[src/rtl/hdc_fusion_bist.sv]
// hdc_fusion_bist: self-checking traffic engine for hdc_sensor_fusion.
// Holds a table of feature vectors and expected labels. Each run sends every entry into the core
// over fin_valid/fin_ready and collects the results over dout_valid/dout_ready. Either side can
// be stalled at random by an LFSR. The run reports label mismatches, latency and timeout.
// Ports:
//   clk, rst (async, active-low)
//   load_en/load_addr/load_features/load_expected : table write port (IDLE/DONE only)
//   start, mode                                    : run launch; mode[0]/[1] = issue/collect stall
//   features_top, fin_valid, fin_ready             : stimulus handshake to the core
//   labels, dout_valid, dout_ready                 : result handshake from the core
//   busy, done, pass, timeout_err                  : run status
//   num_fail, total_latency, max_latency, cycle    : run statistics
module hdc_fusion_bist #(
    parameter int unsigned NUM_ENTRY         = 20,
    parameter int unsigned TOTAL_NUM_CHANNEL = 4,
    parameter int unsigned CHANNEL_WIDTH     = 8,
    parameter int unsigned FEATURE_WIDTH     = TOTAL_NUM_CHANNEL * CHANNEL_WIDTH,
    parameter int unsigned NUM_LABELS        = 2,
    parameter int unsigned OUTSTANDING       = 4,
    parameter int unsigned CYCLE_WIDTH       = 32,
    parameter int unsigned TIMEOUT           = 4096,
    parameter logic [15:0] LFSR_SEED         = 16'hACE1,
    localparam int unsigned AW = (NUM_ENTRY > 1) ? $clog2(NUM_ENTRY) : 1,
    localparam int unsigned FW = $clog2(NUM_ENTRY * NUM_LABELS + 1)
) (
    input  logic                     clk,
    input  logic                     rst,
    input  logic                     load_en,
    input  logic [AW-1:0]            load_addr,
    input  logic [FEATURE_WIDTH-1:0] load_features,
    input  logic [NUM_LABELS-1:0]    load_expected,
    input  logic                     start,
    input  logic [1:0]               mode,
    output logic [FEATURE_WIDTH-1:0] features_top,
    output logic                     fin_valid,
    input  logic                     fin_ready,
    input  logic [NUM_LABELS-1:0]    labels,
    input  logic                     dout_valid,
    output logic                     dout_ready,
    output logic                     busy,
    output logic                     done,
    output logic                     pass,
    output logic                     timeout_err,
    output logic [FW-1:0]            num_fail,
    output logic [CYCLE_WIDTH-1:0]   total_latency,
    output logic [CYCLE_WIDTH-1:0]   max_latency,
    output logic [CYCLE_WIDTH-1:0]   cycle
);
    localparam int unsigned IW  = $clog2(NUM_ENTRY + 1);
    localparam int unsigned PW  = (OUTSTANDING > 1) ? $clog2(OUTSTANDING) : 1;
    localparam int unsigned CNW = $clog2(OUTSTANDING + 1);
    localparam int unsigned TW  = $clog2(TIMEOUT + 1);

    typedef enum logic [1:0] {StIdle, StRun, StDone} state_e;

    logic [FEATURE_WIDTH-1:0] feat_mem [NUM_ENTRY];
    logic [NUM_LABELS-1:0]    exp_mem  [NUM_ENTRY];
    logic [CYCLE_WIDTH-1:0]   ts_mem   [OUTSTANDING];

    state_e                   state_q, state_d;
    logic [IW-1:0]            issue_q, issue_d, collect_q, collect_d;
    logic [PW-1:0]            wr_ptr_q, wr_ptr_d, rd_ptr_q, rd_ptr_d;
    logic [CNW-1:0]           cnt_q, cnt_d;
    logic [TW-1:0]            idle_q, idle_d;
    logic [15:0]              lfsr_q, lfsr_d;
    logic [1:0]               mode_q, mode_d;
    logic [FEATURE_WIDTH-1:0] feat_q, feat_d;
    logic                     fin_valid_q, fin_valid_d, dout_ready_q, dout_ready_d;
    logic                     busy_q, busy_d, done_q, done_d, pass_q, pass_d, tmo_q, tmo_d;
    logic [FW-1:0]            nf_q, nf_d;
    logic [CYCLE_WIDTH-1:0]   tot_q, tot_d, max_q, max_d, cyc_q, cyc_d;

    logic                     fin_hs, dout_hs, pop;
    logic                     stall_issue, stall_collect;
    logic [CYCLE_WIDTH-1:0]   lat;
    logic [CYCLE_WIDTH:0]     lat_sum;
    logic [NUM_LABELS-1:0]    diff;
    logic [FW-1:0]            mism;

    // Table writes are blocked while a run is using the table.
    always_ff @(posedge clk) begin
        if (load_en && state_q != StRun && 32'(load_addr) < NUM_ENTRY) begin
            feat_mem[load_addr] <= load_features;
            exp_mem[load_addr]  <= load_expected;
        end
    end

    always_ff @(posedge clk) begin
        if (fin_hs) begin
            ts_mem[wr_ptr_q] <= cyc_q;
        end
    end

    always_comb begin
        state_d      = state_q;
        issue_d      = issue_q;
        collect_d    = collect_q;
        wr_ptr_d     = wr_ptr_q;
        rd_ptr_d     = rd_ptr_q;
        cnt_d        = cnt_q;
        idle_d       = idle_q;
        lfsr_d       = lfsr_q;
        mode_d       = mode_q;
        feat_d       = feat_q;
        fin_valid_d  = fin_valid_q;
        dout_ready_d = dout_ready_q;
        tmo_d        = tmo_q;
        nf_d         = nf_q;
        tot_d        = tot_q;
        max_d        = max_q;
        cyc_d        = cyc_q;

        fin_hs        = (state_q == StRun) && fin_valid_q && fin_ready;
        dout_hs       = (state_q == StRun) && dout_ready_q && dout_valid;
        pop           = dout_hs && (cnt_q != '0);
        stall_issue   = mode_q[0] && (lfsr_q[1:0] == 2'b00);
        stall_collect = mode_q[1] && (lfsr_q[1:0] == 2'b00);
        lat           = cyc_q - ts_mem[rd_ptr_q];
        lat_sum       = {1'b0, tot_q} + {1'b0, lat};
        diff          = labels ^ exp_mem[collect_q[AW-1:0]];
        mism          = '0;
        for (int unsigned i = 0; i < NUM_LABELS; i++) begin
            mism = mism + FW'(diff[i]);
        end

        unique case (state_q)
            StIdle, StDone: begin
                if (start) begin
                    state_d      = StRun;
                    issue_d      = '0;
                    collect_d    = '0;
                    wr_ptr_d     = '0;
                    rd_ptr_d     = '0;
                    cnt_d        = '0;
                    idle_d       = '0;
                    lfsr_d       = LFSR_SEED;
                    mode_d       = mode;
                    fin_valid_d  = 1'b0;
                    dout_ready_d = !(mode[1] && (LFSR_SEED[1:0] == 2'b00));
                    tmo_d        = 1'b0;
                    nf_d         = '0;
                    tot_d        = '0;
                    max_d        = '0;
                    cyc_d        = '0;
                end
            end
            StRun: begin
                cyc_d  = cyc_q + 1'b1;
                lfsr_d = {lfsr_q[14:0], lfsr_q[15] ^ lfsr_q[13] ^ lfsr_q[12] ^ lfsr_q[10]};
                if (fin_hs) begin
                    issue_d  = issue_q + 1'b1;
                    wr_ptr_d = (wr_ptr_q == PW'(OUTSTANDING - 1)) ? '0 : wr_ptr_q + PW'(1);
                end
                if (dout_hs) begin
                    collect_d = collect_q + 1'b1;
                    if (pop) begin
                        rd_ptr_d = (rd_ptr_q == PW'(OUTSTANDING - 1)) ? '0 : rd_ptr_q + PW'(1);
                        tot_d    = lat_sum[CYCLE_WIDTH] ? '1 : lat_sum[CYCLE_WIDTH-1:0];
                        max_d    = (lat > max_q) ? lat : max_q;
                        nf_d     = nf_q + mism;
                    end else begin
                        // Result with no matching issue: every label counts as wrong.
                        nf_d = nf_q + FW'(NUM_LABELS);
                    end
                end
                if (fin_hs && !pop) begin
                    cnt_d = cnt_q + CNW'(1);
                end else if (!fin_hs && pop) begin
                    cnt_d = cnt_q - CNW'(1);
                end
                idle_d = (fin_hs || dout_hs) ? '0 : idle_q + TW'(1);

                // A presented vector is held until accepted; stalls only block new offers.
                if (!(fin_valid_q && !fin_ready)) begin
                    fin_valid_d = (issue_d < IW'(NUM_ENTRY)) && (cnt_d < CNW'(OUTSTANDING)) &&
                                  !stall_issue;
                    if (fin_valid_d) begin
                        feat_d = feat_mem[issue_d[AW-1:0]];
                    end
                end
                dout_ready_d = !stall_collect;

                if (collect_d == IW'(NUM_ENTRY)) begin
                    state_d      = StDone;
                    fin_valid_d  = 1'b0;
                    dout_ready_d = 1'b0;
                end else if (!fin_hs && !dout_hs && idle_q == TW'(TIMEOUT - 1)) begin
                    state_d      = StDone;
                    tmo_d        = 1'b1;
                    fin_valid_d  = 1'b0;
                    dout_ready_d = 1'b0;
                end
            end
            default: state_d = StIdle;
        endcase

        busy_d = (state_d == StRun);
        done_d = (state_d == StDone);
        pass_d = done_d && !tmo_d && (nf_d == '0);
    end

    always_ff @(posedge clk or negedge rst) begin
        if (!rst) begin
            state_q      <= StIdle;
            issue_q      <= '0;
            collect_q    <= '0;
            wr_ptr_q     <= '0;
            rd_ptr_q     <= '0;
            cnt_q        <= '0;
            idle_q       <= '0;
            lfsr_q       <= LFSR_SEED;
            mode_q       <= '0;
            feat_q       <= '0;
            fin_valid_q  <= 1'b0;
            dout_ready_q <= 1'b0;
            busy_q       <= 1'b0;
            done_q       <= 1'b0;
            pass_q       <= 1'b0;
            tmo_q        <= 1'b0;
            nf_q         <= '0;
            tot_q        <= '0;
            max_q        <= '0;
            cyc_q        <= '0;
        end else begin
            state_q      <= state_d;
            issue_q      <= issue_d;
            collect_q    <= collect_d;
            wr_ptr_q     <= wr_ptr_d;
            rd_ptr_q     <= rd_ptr_d;
            cnt_q        <= cnt_d;
            idle_q       <= idle_d;
            lfsr_q       <= lfsr_d;
            mode_q       <= mode_d;
            feat_q       <= feat_d;
            fin_valid_q  <= fin_valid_d;
            dout_ready_q <= dout_ready_d;
            busy_q       <= busy_d;
            done_q       <= done_d;
            pass_q       <= pass_d;
            tmo_q        <= tmo_d;
            nf_q         <= nf_d;
            tot_q        <= tot_d;
            max_q        <= max_d;
            cyc_q        <= cyc_d;
        end
    end

    assign features_top  = feat_q;
    assign fin_valid     = fin_valid_q;
    assign dout_ready    = dout_ready_q;
    assign busy          = busy_q;
    assign done          = done_q;
    assign pass          = pass_q;
    assign timeout_err   = tmo_q;
    assign num_fail      = nf_q;
    assign total_latency = tot_q;
    assign max_latency   = max_q;
    assign cycle         = cyc_q;

endmodule

[config.mk]
export PLATFORM = asap7
export DESIGN_NAME = hdc_fusion_bist
export DESIGN_NICKNAME = d
export VERILOG_FILES = /design/src/rtl/hdc_fusion_bist.sv
export SDC_FILE = /design/constraint.sdc
export NUM_CORES = 1
export LEC_CHECK = 0
export BUFFER_PORTS_ARGS = -buffer_cell BUFx2_ASAP7_75t_R
export CAP_MARGIN = 20
export CORE_ASPECT_RATIO = 0.5
export CORE_MARGIN = 0.75
export CORE_UTILIZATION = 30
export CORNER = WC
export DETAILED_ROUTE_END_ITERATION = 10
export SETUP_SLACK_MARGIN = 2.0
export SLEW_MARGIN = 20
export SYNTH_ARGS = -nofsm -noshare
export SYNTH_HDL_FRONTEND = slang
export SYNTH_SLANG_ARGS = --single-unit
[constraint.sdc]
# times in ps, capacitances in fF
create_clock -name clk -period 2120 [get_ports clk]
set_clock_uncertainty 5 [all_clocks]
set_input_delay 424 -clock clk [delete_from_list [all_inputs] [get_ports clk]]
set_output_delay 424 -clock clk [all_outputs]
set_load 1 [all_outputs]
==> results.cfg, run 1 <==
[run_status]
status = finished, final reports clean

[logic_synthesis]
async_flop_share = 0.189
synth_flop_cell = DFFHQNx1
yosys.area.top_type_share = 0.312
ys_ff_latch = 996
yosys_warnings = 1
ys_top_cells_by_area = DFFHQNx1 31%, AO21x1 11%, DFFASRHQNx1 9.4%
ys_seq_area_frac = 0.406
synth.avg_cell_area_um2 = 0.128
synth_area_um2 = 755
synth_cell_types = 48
synth_top_area_cell = DFFHQNx1
syn_inst = 5878

[power]
p_leak_nw = 9610
fin_total_pwr_mw = 2.55
power_density_nw_per_um2 = 3210
ir_worst_vdd_v = 0.00155

[timing]
tightestPinTransition_ps = 245
rsz0062_at_grt = no
fmax_ghz = 0.699
hold_viol = 0
post-route-period-util = 0.674
slew_violations = 0
tns_ps = 0
slew_headroom = 0.233
post-route-min-period_ps = 1430
setup_viol = 0

[detailed_routing]
routed_wl_mm = 18.4
wl_per_cell_um = 2.90
vias = 51700
antenna_left = 0
drt-pass1-iter-count = 4
drc_errors = 0
via_per_inst = 8.15
first_iter_violations = 1128

[finish]
final_cells = 6349
drive_above_1_share = 0.268
fin_nets = 5963
n_fill_cell = 11200
antenna_cells = 0
syn2layout_area_growth_pct = 5.09
layout.cells.most_common_list = 962 x AO21x1, 808 x DFFHQNx1, 734 x NOR2x1
final_common_cell = AO21x1

[placement]
port-buffer-count = 188
place_inst = 6218
dp_hpwl_mm = 11.4
routabilityCongestion = 0.565

[setup_path]
cp_data_required_time_ps = 2227
critical_path_class = flip-flop to flip-flop
crit_fanout = 58
startpoint_type = flip-flop
cp-end-kind = flip-flop
crit_arrival_ps = 1537

[clock_tree]
cts_tree = built
clock_sinks = 996
clk_latency_ps = 132
cts_setup_buffers = 0
clockRootBuffer = BUFx16f
htreeDepth = 2
cts_hold_buf = 0
cts_buffers = 53
clkTransAtPathRegs_ps = 25
ctsResizeCount = 0
clockBufferDepth = 3

[floorplanning]
io-pin-count = 189
die-area_um2 = 2680
start_util = 0.301
core_area_um2 = 2510
die_y_um = 37.0
fp.dieW_um = 72.5
rows = 131

[global_route]
grt_use_total = 0.0796
grt_max_degree = 94
overflow = 0
grt_pass1_vias = 44200
grt_pass1_wl_mm = 26.8

[worst_hold_path]
hold_class = flip-flop to flip-flop

[run]
drv_cap = 0
[worst max-delay path: stages, from the launching register on]
cell and delay, ps:
DFFASRHQNx1 88, BUFx3 122, NAND2x1 28, OA211x2 67, OA21x2 45, FAx1 171
INVx1 56, FAx1 41, INVx1 28, FAx1 56, FAx1 68, INVx1 30
MAJx2 50, MAJx2 45, AO32x1 60, AO31x2 40, OA21x2 46, NAND3x1 21
AND3x1 57, OA211x2 63, OA21x2 100, AND2x4 78, AOI221x1 34
[area by class of cell]
cell class	instances	area (um^2)	area share
clock buffers	81	27.3	0.0344
flip-flops and latches	996	307	0.387
clock inverters	19	2.36	0.00298
inverters	292	12.8	0.0161
multi-input cells	4082	397	0.500
tie cells	188	8.22	0.0104
well taps	395	11.5	0.0145
repair buffers	296	27.4	0.0346
[synthesized netlist by cell type, types with 6 or more instances]
cell,count
NAND2x1,272
AO21x1,963
OA22x2,7
AND2x2,382
NOR3x1,23
BUFx2,484
AO211x2,10
AND3x1,276
AOI221x1,13
MAJx2,44
BUFx3,11
AOI211x1,6
AOI22x1,10
AO22x1,7
OA211x2,265
AO32x1,10
NAND3x1,8
NOR2x1,734
OR3x1,343
AO221x1,7
OA31x2,8
INVx1,291
OAI21x1,71
BUFx6f,7
AND5x1,9
DFFHQNx1,808
OR2x2,72
XOR2x2,15
DFFASRHQNx1,188
XNOR2x2,109
AOI21x1,14
OR4x1,40
OA21x2,276
AND4x1,18
OAI22x1,45
[final timing paths]
kind                            cells past startpoint  slack, ps                     from                            end
min in group asynchronous                           1        308                      rst  total_latency[27]$_DFFE_PN0P_
worst min-delay path                                1         80    lfsr_q[9]$_DFFE_PN0P_         lfsr_q[10]$_DFFE_PN1P_
worst min register to register                      1         80    lfsr_q[9]$_DFFE_PN0P_         lfsr_q[10]$_DFFE_PN1P_
worst max-delay path                               22        690  rd_ptr_q[0]$_DFFE_PN0P_   total_latency[0]$_DFFE_PN0P_
worst max register to register                     22        690  rd_ptr_q[0]$_DFFE_PN0P_   total_latency[0]$_DFFE_PN0P_
max in group asynchronous                           3       1421                      rst          lfsr_q[5]$_DFFE_PN1P_
[state kept, by name, indices dropped and copies added, names as in the netlist, 5 cells and up]
name,cells
feat_mem,640
ts_mem,128
exp_mem,40
cycle,32
features_top,32
max_latency,32
total_latency,32
lfsr_q,16
idle_q,13
num_fail,6
collect_q,5
issue_q,5
[through the flow]
step / setup slack [ps] / cell area (um^2) / utilization / hold slack, ps
2_1_floorplan: 914 / 763 / - / 75.5
3_3_place_gp: 660 / 757 / 0.302 / 79.6
3_5_place_dp: 663 / 757 / 0.302 / 80.2
4_1_cts: 660 / 787 / 0.314 / 80.0
5_1_grt: 634 / 794 / 0.316 / 82.2
6_report: 690 / 794 / 0.316 / 80.4
[where the power goes]
group	leakage [nW]	internal [mW]	switching [mW]
logic	5860	0.710	0.701
clock network	637	0.230	0.160
registers	3110	0.648	0.0900
total	9610	1.59	0.952
[cell families (layout without fill, tap and decap cells)]
kind of cell,count (synthesis),in the layout,share of synthesized area
other,1,188,0.0000579
adder cells (fa/ha/maj),49,49,0.00900
XOR/XNOR,129,129,0.0275
AND/OR/NAND/NOR,2183,2183,0.258
flip-flops,996,996,0.406
buffers and inverters,799,688,0.0678
AO/OA/AOI/OAI,1721,1721,0.232
[per-layer routing]
layer | track usage | vias up | wire length, um
M6 | 0 | 0 | 0
M2 | 0.194 | 29400 | 7710
M7 | 0 | - | 0
M1 | - | 19700 | -
M5 | 0.0120 | 0 | 408
M4 | 0.0170 | 259 | 1500
M3 | 0.163 | 2325 | 8770
(Power assumes the default switching activity.)
==> run 2, diff against run 1 <==
Clock period 2120 ps to 1465 ps, I/O delays scaled along.
==> results.cfg, run 2 (same netlist as run 1, synthesis figures left out) <==
[detailed_routing]
via_per_inst = 8.11
routed_wl_mm = 18.2
antenna_left = 0
drt-pass1-iter-count = 4
vias = 51500
wl_per_cell_um = 2.87
first_iter_violations = 1031
drc_errors = 0

[setup_path]
critical_path_class = flip-flop to flip-flop
path_cells = BUFx5, NAND2x1, OA211x2, OR2x2, AO221x1, NAND3x1, NAND2x1, FAx1, INVx1, MAJx2, MAJx2, AO32x1, AO31x2, OA21x2, NAND3x1, AND3x1, OA211x2, OA21x2, AND2x4, AOI221x1
startpoint_type = flip-flop
r2r-end = total_latency[0]$_DFFE_PN0P_
r2r_cells = 20
cp-end-kind = flip-flop
cp_data_required_time_ps = 1568
crit_fanout = 80
rr_startpoint = rd_ptr_q[0]$_DFFE_PN0P_
path_delay_family = compound AO/OA/AOI/OAI gates
crit_arrival_ps = 1432
path_buf_inv = 2
crit_cells = 20
critical-path-max-stage-delay_ps = 138
crit_slowest_cell = DFFASRHQNx1
r2r_slack_ps = 136

[run]
drv_cap = 0

[finish]
largest_register = feat_mem
n_fill_cell = 11400
antenna_cells = 0
final_area_um2 = 794
syn2layout_area_growth_pct = 5.20
reg_top3 = feat_mem: 640 flops, ts_mem: 128 flops, exp_mem: 40 flops
final_cells = 6347
largest_reg_flops = 640
layout.cells.most_common_list = 962 x AO21x1, 808 x DFFHQNx1, 734 x NOR2x1
drive_above_1_share = 0.268
final_common_cell = AO21x1
fin_nets = 5959
utilization = 0.317

[power]
p_leak_nw = 9650
fin_total_pwr_mw = 3.68
ir_worst_vdd_v = 0.00198
power_density_nw_per_um2 = 4630

[clock_tree]
cts_setup_buffers = 0
clockRootBuffer = BUFx16f
htreeDepth = 2
ctsResizeCount = 0
clock_sinks = 996
cts_tree = built
cts_hold_buf = 0
cts_buffers = 55
clockBufferDepth = 3
clkTransAtPathRegs_ps = 26
clk_latency_ps = 138

[run_status]
violations = max-slew violations
status = finished with violations

[worst_hold_path]
holdPathEnd = lfsr_q[7]$_DFFE_PN1P_
min-delay-start = lfsr_q[6]$_DFFE_PN1P_
hold_path_depth = 1
hold_class = flip-flop to flip-flop

[global_route]
overflow = 0
grt_max_degree = 88
grt_pass1_vias = 44200
grt_pass1_wl_mm = 26.6
grt_use_total = 0.0788

[timing]
fmax_ghz = 0.752
rsz0062_at_grt = no
holdWs_ps = 77.6
tns_ps = 0
tightestPinTransition_ps = 354
timing.final.ws_setup_ps = 136
post-route-period-util = 0.907
hold_viol = 0
post-route-min-period_ps = 1329
slew_headroom = -0.108
setup_viol = 0
slew_violations = 52

[placement]
port-buffer-count = 188
dp_slack_ps = 165
place_inst = 6224
routabilityCongestion = 0.572
dp_hpwl_mm = 11.4
placed_area_um2 = 758

[floorplanning]
io-pin-count = 189
die_y_um = 37.0
fp.dieW_um = 72.5
rows = 131
die-area_um2 = 2680
core_area_um2 = 2510
start_util = 0.301
run 2: layout make-up:
cell class | count | area [um^2] | share of cell area
well taps | 395 | 11.5 | 0.0145
flip-flops and latches | 996 | 307 | 0.386
multi-input cells | 4082 | 397 | 0.500
inverters | 292 | 12.8 | 0.0161
tie cells | 188 | 8.22 | 0.0104
clock inverters | 28 | 4.48 | 0.00563
repair buffers | 290 | 26.3 | 0.0331
clock buffers | 76 | 27.2 | 0.0342
run 2: routing by layer:
metal	wire, um	vias to the layer above	track usage
M5	428	0	0.0124
M1	-	19700	-
M2	7650	29200	0.194
M7	0	-	0
M6	0	0	0
M4	1470	272	0.0166
M3	8660	2228	0.159
run 2: worst max path at each step:
stage / start / slack (ps) / endpoint
floorplan: rd_ptr_q[0]$_DFFE_PN0P_ / 259 / total_latency[24]$_DFFE_PN0P_
global placement: rd_ptr_q[0]$_DFFE_PN0P_ / 164 / total_latency[0]$_DFFE_PN0P_
detailed placement: rd_ptr_q[0]$_DFFE_PN0P_ / 165 / total_latency[0]$_DFFE_PN0P_
CTS: rd_ptr_q[0]$_DFFE_PN0P_ / 150 / total_latency[0]$_DFFE_PN0P_
global route: rd_ptr_q[0]$_DFFE_PN0P_ / 85 / total_latency[0]$_DFFE_PN0P_
finish: rd_ptr_q[0]$_DFFE_PN0P_ / 136 / total_latency[0]$_DFFE_PN0P_
run 2: worst reg2reg max path, delay by kind of cell (launching register included):
| kind | cells | stage delay (ps) |
|---|---|---|
| AO/OA/AOI/OAI | 8 | 488 |
| AND/OR/NAND/NOR | 7 | 357 |
| buffers and inverters | 2 | 156 |
| adder cells (fa/ha/maj) | 3 | 156 |
| flip-flops | 1 | 138 |
run 2: power breakdown:
part	internal, mW	switching [mW]	leakage, nW	total, mW
registers	0.938	0.134	3110	1.07
clock network	0.339	0.243	663	0.583
logic	1.01	1.00	5870	2.02
total	2.29	1.38	9650	3.68
==> run 3, diff against run 2 <==
Settings changed: ABC_AREA set to 1, HOLD_SLACK_MARGIN set to 3.0.
==> results.cfg, run 3 <==
[run_status]
status = finished, final reports clean

[timing]
slew_violations = 0
slew_headroom = 0.177
post-route-min-period_ps = 1360
tightestPinTransition_ps = 263
post-route-period-util = 0.928
setup_viol = 0
hold_viol = 0
tns_ps = 0
fmax_ghz = 0.736
rsz0062_at_grt = no
holdWs_ps = 76.6

[logic_synthesis]
synth_xor_area_frac = 0.0101
syn_inst = 6561
synth_comb_area_leader = compound AO/OA/AOI/OAI gates
synth_flop_cell = DFFHQNx1
ys_top_cells_by_area = DFFHQNx1 29%, AO21x1 15%, NOR2x1 12%
yosys.area_share.adder = 0.00219
synth_cell_types = 48
synth_top_area_cell = DFFHQNx1
synth_area_um2 = 824
yosys.area.top_type_share = 0.286
async_flop_share = 0.189
ys_ff_latch = 996
synth_most_common_cell = AO21x1
ys_seq_area_frac = 0.372
ys_top_cells_by_count = 1411 x AO21x1, 1172 x NOR2x1, 808 x DFFHQNx1
yosys.area_share.simple = 0.244
synth.avg_cell_area_um2 = 0.126
yosys_warnings = 1
synth_compound_area_frac = 0.298

[detailed_routing]
via_per_inst = 7.88
routed_wl_mm = 19.7
drt-pass1-iter-count = 4
antenna_left = 0
first_iter_violations = 1036
vias = 55700
drc_errors = 0
wl_per_cell_um = 2.79

[placement]
dp_hpwl_mm = 13.6
port-buffer-count = 188
place_inst = 6962
placed_area_um2 = 829
routabilityCongestion = 0.587

[clock_tree]
cts_setup_buffers = 0
cts_buffers = 49
htreeDepth = 2
clk_latency_ps = 139
clkTransAtPathRegs_ps = 25
clock_sinks = 996
cts_tree = built
cts_hold_buf = 0
clockRootBuffer = BUFx16f
clockBufferDepth = 3
ctsResizeCount = 0

[finish]
syn2layout_area_growth_pct = 4.51
reg_top3 = feat_mem: 640 flops, ts_mem: 128 flops, exp_mem: 40 flops
fin_nets = 6668
drive_above_1_share = 0.129
final_common_cell = AO21x1
final_area_um2 = 861
layout.cells.most_common_list = 1411 x AO21x1, 1172 x NOR2x1, 808 x DFFHQNx1
antenna_cells = 0
final_cells = 7068
largest_register = feat_mem
largest_reg_flops = 640

[power]
p_comb_frac = 0.612
fin_total_pwr_mw = 4.30
clkPwrFrac = 0.125
p_leak_nw = 9450
ir_worst_vdd_v = 0.00191
power_switching_mw = 1.92
share_seq_of_total_power = 0.262
swShare = 0.446
p_int_mw = 2.37
power_density_nw_per_um2 = 5000

[setup_path]
path_buf_inv = 6
cp_data_required_time_ps = 1560
crit_path_frequent_cell = NAND2x1
r2r_cells = 26
startpoint = rd_ptr_q[0]$_DFFE_PN0P_
crit_slowest_cell = BUFx5
rr_startpoint = rd_ptr_q[0]$_DFFE_PN0P_
critical_path_class = flip-flop to flip-flop
crit_fanout = 51
path_delay_family = simple AND/OR/NAND/NOR gates
critical-path-max-stage-delay_ps = 110
r2r-end = max_latency[1]$_DFFE_PN0P_
cp-end-kind = flip-flop
startpoint_type = flip-flop
r2r_slack_ps = 105
crit_arrival_ps = 1455

[worst_hold_path]
holdPathEnd = lfsr_q[9]$_DFFE_PN0P_
hold_path_depth = 1
hold_class = flip-flop to flip-flop
min-delay-start = lfsr_q[8]$_DFFE_PN0P_

[run]
drv_cap = 0

[floorplanning]
die-area_um2 = 2920
core_area_um2 = 2740
rows = 137
io-pin-count = 189
die_y_um = 38.6
fp.dieW_um = 75.6
start_util = 0.301

[global_route]
grt_use_total = 0.0791
use_m2 = 0.192
m4_usage = 0.0148
grt.m3_usage = 0.165
grt_pass1_vias = 49000
grt_max_degree = 75
grt_most_used_layer = M2
overflow = 0
grt_pass1_wl_mm = 29.1
-- run 3: cell count changes after synthesis, sizes merged, moves of 287 or more --
cell and delta:
OR3 -324, AO21 +448, OAI21 +361, NOR2 +449, AND2 -321, AOI21 +296, NAND2 +287
-- run 3: layout make-up --
| class | count | area, um^2 |
|---|---|---|
| well taps | 413 | 12.0 |
| repair buffers | 299 | 27.5 |
| fillers | 12400 | 1880 |
| tie cells | 188 | 8.22 |
| clock buffers | 76 | 24.7 |
| inverters | 471 | 21.5 |
| multi-input cells | 4609 | 456 |
| clock inverters | 16 | 4.02 |
| flip-flops and latches | 996 | 307 |
-- run 3: stage by stage --
stage                     setup WS [ps]  utilization
after floorplan                     374            -
after global placement              149        0.302
after detailed placement            138        0.302
after CTS                           141        0.313
after global routing               59.1        0.314
final                               105        0.314
-- run 3: logic make-up (layout without fill, tap and decap cells) --
kind of cell             count (synthesis)  count (layout)
AO/OA/AOI/OAI                         2452            2452
flip-flops                             996             996
XOR/XNOR                                52              52
buffers and inverters                  955             862
AND/OR/NAND/NOR                       2094            2094
adder cells (fa/ha/maj)                 11              11
other                                    1             188
-- run 3: worst register-to-register path: cells and delay by family, from the launching register on --
| family | cells | stage delay (ps) |
|---|---|---|
| and+or+nand+nor | 15 | 569 |
| DFF | 1 | 99 |
| buffers and inverters | 6 | 384 |
| AOI/OAI and AO/OA | 5 | 272 |
-- run 3: worst max path at each step --
| stage | end | slack (ps) | depth (start not counted) |
|---|---|---|---|
| after floorplan | max_latency[17]$_DFFE_PN0P_ | 374 | 25 |
| after global placement | max_latency[1]$_DFFE_PN0P_ | 149 | 25 |
| after detailed placement | max_latency[1]$_DFFE_PN0P_ | 138 | 25 |
| after CTS | max_latency[0]$_DFFE_PN0P_ | 141 | 25 |
| after global routing | max_latency[1]$_DFFE_PN0P_ | 59 | 25 |
| final | max_latency[1]$_DFFE_PN0P_ | 105 | 26 |
-- run 3: power by group through the flow --
stage | clock network [mW] | registers [mW] | logic [mW]
2_1_floorplan | 0 | 1.13 | 2.34
3_3_place_gp | 0 | 1.15 | 2.62
3_5_place_dp | 0 | 1.15 | 2.63
4_1_cts | 0.545 | 1.13 | 2.63
5_1_grt | 0.565 | 1.14 | 2.77
6_report | 0.540 | 1.13 | 2.63
-- run 3: layer usage --
| metal | vias up | routed length (um) |
|---|---|---|
| M1 | 21600 | - |
| M3 | 2302 | 9640 |
| M7 | - | 0 |
| M2 | 31500 | 8130 |
| M5 | 0 | 490 |
| M4 | 259 | 1470 |
| M6 | 0 | 0 |
